===== src/rtl/stopwatch_pkg.sv =====
// Shared types and encodings for the stopwatch controller.
package stopwatch_pkg;

   // Bit 1 = adjust, bit 0 = held (paused).
   typedef enum logic [1:0] {
      StRun     = 2'd0,
      StPause   = 2'd1,
      StAdj     = 2'd2,
      StAdjHold = 2'd3
   } state_t;

   localparam logic FIELD_MIN = 1'b0;
   localparam logic FIELD_SEC = 1'b1;

endpackage


===== src/rtl/debounce.sv =====
// Button conditioner: 2-flop synchronizer, stable-cycle counter, debounced level
// and a one-cycle press pulse on each accepted rising level.
module debounce #(
   parameter int unsigned DEBOUNCE_CYCLES = 1000000
) (
   input  logic clk,
   input  logic reset,
   input  logic raw,
   output logic press
);

   localparam int unsigned   CW       = $clog2(DEBOUNCE_CYCLES + 1);
   localparam logic [CW-1:0] CNT_LAST = CW'(DEBOUNCE_CYCLES - 1);

   logic          sync_q1, sync_q2;
   logic [1:0]    vld_q;
   logic          armed_q, armed_d;
   logic          level_q, level_d;
   logic          press_q, press_d;
   logic [CW-1:0] cnt_q, cnt_d;

   // Synchronizer plus a marker that goes high once its output holds real samples.
   always_ff @(posedge clk or posedge reset) begin
      if (reset) begin
         sync_q1 <= 1'b0;
         sync_q2 <= 1'b0;
         vld_q   <= 2'b00;
      end else begin
         sync_q1 <= raw;
         sync_q2 <= sync_q1;
         vld_q   <= {vld_q[0], 1'b1};
      end
   end

   // Stable-count debounce; until a stable low is seen the button is not armed, so a
   // button held through reset release never produces a press.
   always_comb begin
      cnt_d   = cnt_q;
      level_d = level_q;
      armed_d = armed_q;
      press_d = 1'b0;
      if (!vld_q[1]) begin
         cnt_d = '0;
      end else if (!armed_q) begin
         if (sync_q2) begin
            cnt_d = '0;
         end else if (cnt_q == CNT_LAST) begin
            cnt_d   = '0;
            armed_d = 1'b1;
         end else begin
            cnt_d = cnt_q + 1'b1;
         end
      end else if (sync_q2 != level_q) begin
         if (cnt_q == CNT_LAST) begin
            cnt_d   = '0;
            level_d = sync_q2;
            press_d = sync_q2;
         end else begin
            cnt_d = cnt_q + 1'b1;
         end
      end else begin
         cnt_d = '0;
      end
   end

   // Debounce state registers.
   always_ff @(posedge clk or posedge reset) begin
      if (reset) begin
         cnt_q   <= '0;
         level_q <= 1'b0;
         armed_q <= 1'b0;
         press_q <= 1'b0;
      end else begin
         cnt_q   <= cnt_d;
         level_q <= level_d;
         armed_q <= armed_d;
         press_q <= press_d;
      end
   end

   assign press = press_q;

endmodule


===== src/rtl/stopwatch_ctrl.sv =====
// Stopwatch controller: button conditioning, 4 Hz base tick generator with 2 Hz/1 Hz
// derivatives, run/pause/adjust FSM and registered counter strobes.
module stopwatch_ctrl
   import stopwatch_pkg::*;
#(
   parameter int unsigned CLK_HZ          = 100000000,
   parameter int unsigned DEBOUNCE_CYCLES = 1000000
) (
   input  logic       clk,
   input  logic       reset,
   input  logic       btn_pause,
   input  logic       btn_rst,
   input  logic       sw_adjust,
   input  logic       sw_select,
   output logic       cnt_en,
   output logic       cnt_field,
   output logic       cnt_clear,
   output logic       adj_mode,
   output logic       paused,
   output logic       blink,
   output logic [1:0] state
);

   localparam int unsigned   BASE_CYCLES = CLK_HZ / 4;
   localparam int unsigned   BW          = $clog2(BASE_CYCLES);
   localparam logic [BW-1:0] BASE_LAST   = BW'(BASE_CYCLES - 1);

   logic          pause_press, clear_press;
   logic          adj_q1, adj_q2, sel_q1, sel_q2;
   logic [BW-1:0] base_cnt_q, base_cnt_d;
   logic [1:0]    phase_q, phase_d;
   logic          blink_q;
   logic          base_tick, tick_2hz, tick_1hz;
   state_t        state_q, state_d;
   logic          hold_next;
   logic          cnt_en_q, cnt_en_d, cnt_clear_q, cnt_field_q;

   debounce #(.DEBOUNCE_CYCLES(DEBOUNCE_CYCLES)) u_pause (
      .clk   (clk),
      .reset (reset),
      .raw   (btn_pause),
      .press (pause_press)
   );

   debounce #(.DEBOUNCE_CYCLES(DEBOUNCE_CYCLES)) u_clear (
      .clk   (clk),
      .reset (reset),
      .raw   (btn_rst),
      .press (clear_press)
   );

   // Switch synchronizers.
   always_ff @(posedge clk or posedge reset) begin
      if (reset) begin
         adj_q1 <= 1'b0;
         adj_q2 <= 1'b0;
         sel_q1 <= 1'b0;
         sel_q2 <= 1'b0;
      end else begin
         adj_q1 <= sw_adjust;
         adj_q2 <= adj_q1;
         sel_q1 <= sw_select;
         sel_q2 <= sel_q1;
      end
   end

   // Tick generator next state; a clear press restarts the whole 1 Hz period.
   always_comb begin
      base_tick  = (base_cnt_q == BASE_LAST);
      tick_2hz   = base_tick & phase_q[0];
      tick_1hz   = base_tick & (phase_q == 2'd3);
      base_cnt_d = base_cnt_q + 1'b1;
      phase_d    = phase_q;
      if (clear_press) begin
         base_cnt_d = '0;
         phase_d    = 2'd0;
      end else if (base_tick) begin
         base_cnt_d = '0;
         phase_d    = phase_q + 2'd1;
      end
   end

   // Tick generator registers; blink flips on every base tick.
   always_ff @(posedge clk or posedge reset) begin
      if (reset) begin
         base_cnt_q <= '0;
         phase_q    <= 2'd0;
         blink_q    <= 1'b0;
      end else begin
         base_cnt_q <= base_cnt_d;
         phase_q    <= phase_d;
         if (base_tick) blink_q <= ~blink_q;
      end
   end

   // FSM next state: adjust bit follows the switch, held bit toggles on a press,
   // so simultaneous events combine.
   always_comb begin
      hold_next = (state_q inside {StPause, StAdjHold}) ^ pause_press;
      state_d   = state_q;
      case ({adj_q2, hold_next})
         2'b00:   state_d = StRun;
         2'b01:   state_d = StPause;
         2'b10:   state_d = StAdj;
         default: state_d = StAdjHold;
      endcase
      // Qualified by the state in the tick cycle, so a same-cycle press keeps the tick.
      cnt_en_d = ~clear_press & (((state_q == StRun) & tick_1hz) |
                                 ((state_q == StAdj) & tick_2hz));
   end

   // State and output strobe registers.
   always_ff @(posedge clk or posedge reset) begin
      if (reset) begin
         state_q     <= StRun;
         cnt_en_q    <= 1'b0;
         cnt_clear_q <= 1'b0;
         cnt_field_q <= FIELD_MIN;
      end else begin
         state_q     <= state_d;
         cnt_en_q    <= cnt_en_d;
         cnt_clear_q <= clear_press;
         cnt_field_q <= sel_q2 ? FIELD_SEC : FIELD_MIN;
      end
   end

   assign cnt_en    = cnt_en_q;
   assign cnt_clear = cnt_clear_q;
   assign cnt_field = cnt_field_q;
   assign blink     = blink_q;
   assign adj_mode  = state_q inside {StAdj, StAdjHold};
   assign paused    = state_q inside {StPause, StAdjHold};
   assign state     = state_q;

endmodule


===== config.mk =====
export PLATFORM = asap7
export DESIGN_NAME = stopwatch_ctrl
export DESIGN_NICKNAME = d
export VERILOG_FILES = /design/src/rtl/stopwatch_pkg.sv /design/src/rtl/debounce.sv /design/src/rtl/stopwatch_ctrl.sv
export SDC_FILE = /design/constraint.sdc
export NUM_CORES = 1
export LEC_CHECK = 0
export BUFFER_PORTS_ARGS = -buffer_cell BUFx2_ASAP7_75t_R
export CAP_MARGIN = 25
export CORE_UTILIZATION = 66
export CORNER = TC
export DETAILED_ROUTE_END_ITERATION = 12
export PLACE_DENSITY_LB_ADDON = 0.05
export SLEW_MARGIN = 20
export SYNTH_ARGS = -nofsm -noshare
export SYNTH_HDL_FRONTEND = slang
export SYNTH_SLANG_ARGS = --single-unit
export TNS_END_PERCENT = 5

===== constraint.sdc =====
# times in ps, capacitances in fF
create_clock -name clk -period 890 [get_ports clk]
set_clock_uncertainty 20 [all_clocks]
set_input_delay 178 -clock clk [delete_from_list [all_inputs] [get_ports clk]]
set_output_delay 178 -clock clk [all_outputs]
set_load 0.5 [all_outputs]

After elaboration in Yosys (flattened, before gate mapping)
Index checks and enable logic that the tools add are counted.

Flip-flop bits (word level): 91. Logic and storage cells: 86.

Muxes and demuxes: 30. Add/subtract/negate cells: 4. Equality and inequality tests: 11. Bitwise logic cells: 9. Reductions and logical operators: 7.

Operators by type and width (number): $mux 20 (10); $mux 25 (2); $add 20x1->20 const B (2); $eq 20x20->1 const B (2); $add 25x1->25 const B (1); $eq 25x25->1 const B (1); $mux 1 (15); $eq 2x2->1 const B (4); $reduce_and 4->1 (2); $pmux 2 s3 (1); $reduce_bool 2->1 (3); $and 1x1->1 (5); $eq 2x1->1 const B (2); $logic_not 2->1 (2); $mux 2 (2); $add 2x1->2 const B (1); $ne 1x1->1 (2); $not 1->1 (2); $or 1x1->1 (1); $xor 1x1->1 (1).

Logic depth before layout (Yosys ltp)
Gate-level depths: netlist of run 1.

Word-level depth: 5. Mapped depth: 7. Depth with buffers taken out: 5.

Cells and area by module
A second synthesis of run 1 with hierarchy kept.

Cells, all modules: 424. Area total of the unflattened synthesis: 66.660 um^2.

Modules (own cells, without submodules): debounce (seq. area each 10.235 um^2, area an instance 20.995 um^2, cells each 137, times used 2); stopwatch_ctrl (seq. area each 14.026 um^2, area an instance 24.669 um^2, cells each 150, times used 1).

Worst setup path before layout of run 1
OpenSTA, ideal clock, no wires.

Path kind: reg2reg. Start: reg base_cnt_q[0]. End: reg phase_q[0]. Stages on the path, launching flop included: 7. Clock period less this slack: 339.0 ps. Buffers on the path: 1. Data arrival time: 300.3 ps. Slack: 551.0 ps. Cells stage by stage: DFFASRHQNx1 OR5x1 BUFx3 OR5x1 OR4x2 XOR2x2 AND2x2.

Cells in the longest elaborated chain, start to end: 2.

Ends and longest elaborated chain: start: declaration (line stopwatch_ctrl.sv:30) `logic [BW-1:0] base_cnt_q, base_cnt_d;`; start signal: assignment (line stopwatch_ctrl.sv:90) `base_cnt_q <= base_cnt_d;`; $eq 25x25->1 (line stopwatch_ctrl.sv:69) `base_tick = (base_cnt_q == BASE_LAST);`; $reduce_bool 2->1 (no source line); end signal: assignment (line stopwatch_ctrl.sv:91) `phase_q <= phase_d;`; end: declaration (line stopwatch_ctrl.sv:31) `logic [1:0] phase_q, phase_d;`.

No other way between the ends. A chain may end at the register's enable or synchronous reset.

Worst setup path in the final report of run 1
Start: reg u_clear.cnt_q[0]. End: reg u_clear.cnt_q[15].

Cells in the longest elaborated chain, start to end: 5. Elaborated cells between the ends (all ways): 7. Classes of those cells: 1 x add/sub; 1 x eq/ne; 5 x mux.

Ends and longest elaborated chain: start: declaration (line debounce.sv:20) `logic [CW-1:0] cnt_q, cnt_d;`; start signal: assignment (line debounce.sv:74) `cnt_q <= cnt_d;`; $add 20x1->20 / $eq 20x20->1 (equally long branches); $mux 20 (*) (line debounce.sv:47, debounce.sv:54); $mux 20 (on tied branches) (line debounce.sv:45, debounce.sv:53); $mux 20 (*) (line debounce.sv:44) `end else if (!armed_q) begin`; $mux 20 (*) (line debounce.sv:42) `if (!vld_q[1]) begin`; named net u_clear.cnt_d[15] (line debounce.sv:20).

Mark *: on every way through the listed nets, which the timed path passes. The rest lies on a longest branch.

==> qor.yml, run 1 <==
status: "complete, no violations"
ys_async_sr_fraction_pct: 100.0
cts_resized: 0
tightest_slew_ps: 179.1
cts_setup_buffers: 0
yosys-top-cells-area: "DFFASRHQNx1 55%, AND3x1 5.9%, NAND2x1 5.9%, OR4x1 3.7%, OR3x1 3.6%"
yosys-top-cells-count: "89 x DFFASRHQNx1, 41 x AND3x1, 41 x NAND2x1, 39 x INVx1, 25 x OR3x1"
synth_cells: 383
post-synth-top-count-cell: "DFFASRHQNx1"
ff2ff_path_depth: 5
max_stage_delay_ps: 84
die_area_um2: 135.0
cellPowerDensity_nw_per_um2: 2064
antenna_cells: 0
vias: 3661
htree_levels: 3
final_util_pct: 75.54
insertion_delay_ps: 68
tns_ps: 0
ys_types: 28
firstDrtPassIters: 3
grt_usage_pct: 8.171
hold_ws_ps: 23.68
dpl_worst_slack_ps: 507.3
dpl_cell_area_um2: 66.76
cp_data_arrival_time_ps: 439
finalHoldViolCount: 0
ant_nets: 0
ys_seq_area_share_pct: 55.24
startpoint_type: "flop"
ys_seq_elements: 89
fin_crit_sh_pct: 44.15
gp_congestion: 0.4948
yosysTopAreaCell: "DFFASRHQNx1"
area_growth_pct: 11.72
whs_path_depth: 1
wire_per_inst_um: 1.525
nNetsFinal: 489
fin_ws_ps: 497.0
cts_buffers: 9
grt_pass1_vias: 3532
chipWidth_um: 11.62
fin_cells: 558
postCtsHoldBufs: 0
ff_latch_area_um2: 33.74
hold_path_class: "flop to flop"
cts.path.max_buffers: 2
viasPerCell: 6.561
grt_setup_unrepaired: "no"
place_inst: 542
crit_type: "flop to flop"
fillers: 442
dp_hpwl_um: 598.1
netlist_area_um2: 61.08
p_leak_nw: 44.90
ios: 14
drc: 0
critPathSlowestCell: "DFFASRHQNx1"
vdd_drop_max_v: 0.0008196
path_max_fanout: 20
setup_viol: 0
slew_headroom_pct: 44.03
min_period_ps: 393.0
core_area_um2: 90.32
grt.overflow.total: 0
routed_wirelength_um: 851
grt_start_max_net_pins: 62
cp.required_ps: 936
multi_input_area_um2: 24.29
fmax_ghz: 2.545
stdcell_area_um2: 68.23
clk_pin_slew_ps: 45
start_util_pct: 67.62
avgSynthCellArea_um2: 0.1595
io_buffers: 13
cts_tree: "built"
die_h_um: 11.62
synth_flop_cell: "DFFASRHQNx1"
grt_pass1_wl_mm: 1.491
end_kind: "flop"
drv_cap: 0
post-synth-top-area-fraction_pct: 55.24
cts.sinks: 89
path_cells: "OR5x1 > OR2x2 > OR4x1 > AND3x1 > OA211x2"
drive_above_1_share_pct: 20.29
drt_iter0_drc: 96
total_power_mw: 0.1409
ys_warn_count: 1
drv_slew: 0
rows: 35
cts_root_buf: "BUFx2"
cells by family (layout without fill, tap and decap cells):
logic type / after synthesis / in the layout / share of synthesized area (%)
buffers and inverters: 53 / 69 / 4.918
flip-flops: 89 / 89 / 55.24
XOR/XNOR: 20 / 20 / 5.276
other: 1 / 90 / 0.07162
AND/OR/NAND/NOR: 197 / 197 / 30.22
AO/OA/AOI/OAI: 23 / 23 / 4.273
power breakdown:
part           internal (mW)  switching [mW]  leakage [nW]
sequential            0.0695        0.000836          13.2
clock                 0.0192          0.0434          1.69
combinational        0.00156         0.00644          30.0
total                 0.0902          0.0507          44.9
worst max-delay path: cells and delay by family (launching register included):
kind / cells / cell delay (ps)
flip-flops: 1 / 84
AO/OA/AOI/OAI: 1 / 68
AND/OR/NAND/NOR: 4 / 217
layout by cell type, fill, tap and decap left out, drive strengths merged:
cell and instances:
OA21 3, NAND2 41, OA211 1, TIEHI 90, AND4 5, DFFASRHQN 89
INV 45, OR3 26, XNOR2 7, OR2 15, AO21 1, OAI21 16
NOR2 3, OR5 15, BUF 24, OR4 23, AND3 49, XOR2 13
AOI21 2, AND2 20
path summary, 6_finish.rpt:
check / start / slack (ps) / endpoint
max reg2reg: u_clear.cnt_q[0] / 497 / u_clear.cnt_q[15]
max in group asynchronous: reset / 600 / u_pause.cnt_q[9]
min reg2reg: u_clear.vld_q[0] / 24 / u_clear.vld_q[1]
max: u_clear.cnt_q[0] / 497 / u_clear.cnt_q[15]
min: u_clear.vld_q[0] / 24 / u_clear.vld_q[1]
min in group asynchronous: reset / 108 / sel_q1
registers in the layout, indices dropped and copies added (netlist names), 2 cells and up:
signal,count
base_cnt_q,25
state,2
u_clear.cnt_q,20
u_pause.cnt_q,20
u_clear.vld_q,2
phase_q,2
layer usage:
metal  up-vias  global-route usage (%)  wire length [µm]
M1        1407                       -                 -
M2        2066                   17.91               318
M3         169                   17.45               452
M4          19                   2.040                60
M5           0                   2.663                20
M6           0                       0                 0
M7           -                       0                 0
area by class of cell:
type                            count  share of cell area, %
Sequential cell                    89                  49.44
Multi-Input combinational cell    240                  35.60
Tie cell                           90                  5.769
Tap cell                           70                  2.991
Inverter                           39                  2.521
Timing Repair Buffer               14                  1.517
Clock buffer                       10                  1.261
Clock inverter                      6                 0.8974
Note: power is estimated with default switching activity, not from simulation.
==> run 2, diff against run 1 <==
CORE_UTILIZATION = 56   (was 66)
clock period = 340 ps   (was 890 ps; I/O delays follow)
==> run 2 against run 1 <==
  * Power grew to 2.7 times the previous value
  * Clock-buffer cell count is 2 higher
  * Combinational power grew to 3.3 times the previous value
  * Sequential share of layout area is 3.5 points lower
  * Critical path type unchanged
  * Largest cell class unchanged
==> qor.yml, run 2 (synthesis results as in run 1) <==
gp_congestion: 0.5164
routed_wirelength_um: 942
end_kind: "flop"
wire_per_inst_um: 1.519
drv_cap: 0
total_power_mw: 0.3858
ant_nets: 0
p_int_mw: 0.2577
finalHoldViolCount: 0
cellPowerDensity_nw_per_um2: 5258
area_growth_pct: 20.12
core_area_um2: 106.4
ff2ff_path_depth: 5
r2r_start: "base_cnt_q[3]"
ios: 14
setup_viol: 0
pwr-share-seq_pct: 47.6
wl_m2_um: 358
viasPerCell: 6.347
drt_iter0_drc: 44
fillers: 541
fmax_ghz: 3.004
die_area_um2: 154.8
wl_m4_um: 75
rows: 38
grt_pass1_vias: 3671
cts_buffers: 9
min_period_ps: 332.8
final_util_pct: 68.97
cts_tree: "built"
status: "complete, no violations"
final_common_cell: "TIEHIx1"
dp_hpwl_um: 697.9
insertion_delay_ps: 68
final_cell_mix: "90 x TIEHIx1, 89 x DFFASRHQNx1, 43 x BUFx3"
crit_type: "flop to flop"
path_max_fanout: 8
p_leak_nw: 54.76
p_clk_share_pct: 45.6
firstDrtPassIters: 3
top_register: "base_cnt_q"
fin_crit_sh_pct: 97.89
vdd_drop_max_v: 0.002786
cts.path.max_buffers: 2
tns_ps: 0
cp_data_arrival_time_ps: 365
antenna_cells: 0
clk_pin_slew_ps: 43
die_h_um: 12.44
switching_power_mw: 0.1280
grt_usage_pct: 7.937
drive_above_1_share_pct: 28.68
r2r-end: "base_cnt_q[20]"
io_buffers: 13
chipWidth_um: 12.44
hold_path_class: "input pin to async pin"
nNetsFinal: 545
combPwrFrac_pct: 6.8
startpoint_type: "flop"
cts_setup_buffers: 0
grt_pass1_wl_mm: 1.589
grt_setup_unrepaired: "no"
largest_register_ffs: 25
grt_start_max_net_pins: 35
drc: 0
dr_wl_m3_um: 494
rrSetupSlack_ps: 7
cts.sinks: 89
start_util_pct: 57.42
drv_slew: 0
slew_headroom_pct: 68.12
grt.overflow.total: 0
htree_levels: 3
reg.largest.list: "base_cnt_q (25), u_clear.cnt_q (20), u_pause.cnt_q (20)"
cp.required_ps: 372
power_switching_share_pct: 33.18
tightest_slew_ps: 102.0
cts_root_buf: "BUFx2"
vias: 3935
[run 2: worst max-delay path: stages (launching register included)]
cell	delay, ps
DFFASRHQNx1	71
OR5x1	61
OR4x2	62
OR4x1	48
XOR2x2	38
AND2x4	18
[run 2: final cells by class]
cell class	count	area, µm²	share of cell area, %
Inverter	39	1.735	2.365
Clock inverter	4	0.3937	0.5366
Tie cell	90	3.937	5.366
Clock buffer	12	1.239	1.689
Multi-Input combinational cell	240	24.30	33.13
Sequential cell	89	33.74	45.99
Timing Repair Buffer	70	5.803	7.909
Tap cell	76	2.216	3.021
[run 2: power groups by stage]
stage	Sequential, mW	Combinational, mW	Clock [mW]
after floorplan	0.191	0.0181	0
after global placement	0.191	0.0233	0
after detailed placement	0.191	0.0236	0
after CTS	0.183	0.0253	0.179
after global routing	0.184	0.0283	0.188
final	0.183	0.0264	0.176
[run 2: routing by layer]
layer  up-vias  track usage [%]  part of all wire [%]
M1        1519                -                     -
M2        2213            18.00                    38
M3         182            16.65                    52
M4          21            2.237                   8.0
M5           0            2.069                   1.4
M6           0                0                     0
M7           -                0                     0
[run 2: worst max path at each step]
stage / to / start / cells past startpoint / slack, ps
2_1_floorplan: phase_q[0] / base_cnt_q[0] / 6 / 1
3_3_place_gp: base_cnt_q[20] / base_cnt_q[4] / 5 / 16
3_5_place_dp: phase_q[0] / base_cnt_q[4] / 5 / 13
4_1_cts: base_cnt_q[20] / base_cnt_q[4] / 5 / 4
5_1_grt: base_cnt_q[20] / base_cnt_q[0] / 5 / 2
6_report: base_cnt_q[20] / base_cnt_q[3] / 5 / 7
[run 2: metrics by stage]
step | hold slack, ps | std cells | area [µm²] | worst slack (ps)
after floorplan | 26.63 | 472 | 64.97 | 0.9771
after global placement | 26.65 | 591 | 70.77 | 16.01
after detailed placement | 27.50 | 591 | 70.77 | 12.94
after CTS | 2.447 | 616 | 73.06 | 3.819
after global routing | 7.439 | 620 | 73.37 | 1.810
final | 11.54 | 620 | 73.37 | 7.158
[run 2: repair_timing]
action                                  4_1_cts  5_1_grt
endpoints found under the hold margin        35        4
hold buffers                                  9        4
endpoints found under the setup margin        0        3
gates resized for setup                       0        1
==> run 3, diff against run 2 <==
CORE_UTILIZATION = 40   (was 56)
==> run 3 against run 2 <==
  * Sequential share of layout area shrank 0.33 points
  * Register-to-register slack is essentially flat
  * Largest power group unchanged
  * Combinational power shrank 2%
==> qor.yml, run 3 (synthesis results as in run 1) <==
cp.required_ps: 369
fin_ws_ps: 8.588
min_period_ps: 331.4
nNetsFinal: 545
setup_viol: 0
hold_ws_ps: 13.19
grt_setup_unrepaired: "no"
core_area_um2: 149.6
drv_cap: 0
fmax_ghz: 3.017
ff2ff_path_depth: 5
multi_input_area_um2: 24.33
dpl_worst_slack_ps: 3.258
drive_above_1_share_pct: 29.04
die_area_um2: 206.1
startpoint_type: "flop"
drt_iter0_drc: 66
tightest_slew_ps: 114.4
crit_end: "base_cnt_q[20]"
clk_pin_slew_ps: 28
start_util_pct: 40.83
status: "complete, no violations"
hold_path_class: "input pin to flop"
final_common_cell: "TIEHIx1"
grt_usage_pct: 6.111
cellPowerDensity_nw_per_um2: 5323
insertion_delay_ps: 65
fillers: 805
dpl_cell_area_um2: 71.53
tns_ps: 0
wire_per_inst_um: 1.541
rows: 45
ios: 14
area_growth_pct: 20.98
grt_pass1_vias: 3741
r2r-end: "base_cnt_q[20]"
grt_start_max_net_pins: 36
die_h_um: 14.36
top_register: "base_cnt_q"
vdd_drop_max_v: 0.001805
firstDrtPassIters: 3
drc: 0
vias: 3902
fin_crit_sh_pct: 97.47
path_max_fanout: 8
grt_pass1_wl_mm: 1.663
routed_wirelength_um: 977
final_cell_mix: "90 x TIEHIx1, 89 x DFFASRHQNx1, 47 x BUFx3"
gp_congestion: 0.5268
grt.overflow.total: 0
final_util_pct: 49.40
cts_root_buf: "BUFx4"
reg.largest.list: "base_cnt_q (25), u_clear.cnt_q (20), u_pause.cnt_q (20)"
ant_nets: 0
dp_hpwl_um: 698.8
stdcell_area_um2: 73.89
viasPerCell: 6.155
io_buffers: 13
cts_tree: "built"
rrSetupSlack_ps: 9
end_kind: "flop"
finalHoldViolCount: 0
chipWidth_um: 14.36
largest_register_ffs: 25
cts.path.max_buffers: 2
htree_levels: 3
slew_headroom_pct: 64.24
crit_type: "flop to flop"
antenna_cells: 0
cts_buffers: 9
cts.sinks: 89
startpoint: "base_cnt_q[3]"
p_leak_nw: 55.36
drv_slew: 0
r2r_start: "base_cnt_q[3]"
ff_latch_area_um2: 33.74
cp_data_arrival_time_ps: 361
-- run 3: changes by cell type in the layout (fill, tap and decap cells not counted), sizes merged --
cell  before  now
INV       43   44
BUF       82   81
-- run 3: repair_timing --
action	4_1_cts	5_1_grt
hold buffers	9	0
endpoints found under the setup margin	0	19
setup buffers	0	0
resized for setup	0	3
endpoints found under the hold margin	5	0
-- run 3: how the worst min path moves through the flow --
| stage | from | end | slack [ps] | depth (start not counted) |
|---|---|---|---|---|
| after CTS | sw_adjust | adj_q1 | 9 | 3 |
| after global routing | sw_select | sel_q1 | 7 | 3 |
| after global placement | u_clear.vld_q[0] | u_clear.vld_q[1] | 27 | 1 |
| after detailed placement | u_clear.sync_q1 | u_clear.sync_q2 | 27 | 1 |
| after floorplan | adj_q1 | adj_q2 | 27 | 1 |
| final | sw_select | sel_q1 | 13 | 3 |
-- run 3: critical path: stages (launching register included) --
cell and delay (ps):
DFFASRHQNx1 66, OR5x1 61, OR4x2 63, OR4x1 49
XOR2x2 38, AND2x4 18
-- run 3: power breakdown --
group | leakage, nW | internal [mW] | switching [mW] | total (mW)
clock network | 2.01 | 0.0710 | 0.112 | 0.183
logic | 40.1 | 0.00732 | 0.0186 | 0.0259
registers | 13.2 | 0.183 | 0.00151 | 0.184
-- run 3: final cells by class --
class                           instances  share of cell area, %
Clock buffer                           11                  1.618
Clock inverter                          5                 0.6314
Inverter                               39                  2.348
Multi-Input combinational cell        240                  32.93
Sequential cell                        89                  45.66
Tap cell                               90                  3.552
Tie cell                               90                  5.328
Timing Repair Buffer                   70                  7.932
-- run 3: through the flow --
step / instances / power, mW
final: 634 / 0.3933
after global routing: 634 / 0.4089
after CTS: 634 / 0.3980
after detailed placement: 609 / 0.2147
after global placement: 609 / 0.2147
after floorplan: 472 / 0.2093
-- run 3: per-layer routing --
| layer | global-route usage (%) | vias to the layer above | routed length, µm |
|---|---|---|---|
| M7 | 0 | - | 0 |
| M6 | 0 | 0 | 0 |
| M5 | 2.241 | 0 | 23 |
| M4 | 1.351 | 19 | 39 |
| M3 | 12.66 | 92 | 496 |
| M2 | 13.56 | 2272 | 418 |
| M1 | - | 1519 | - |
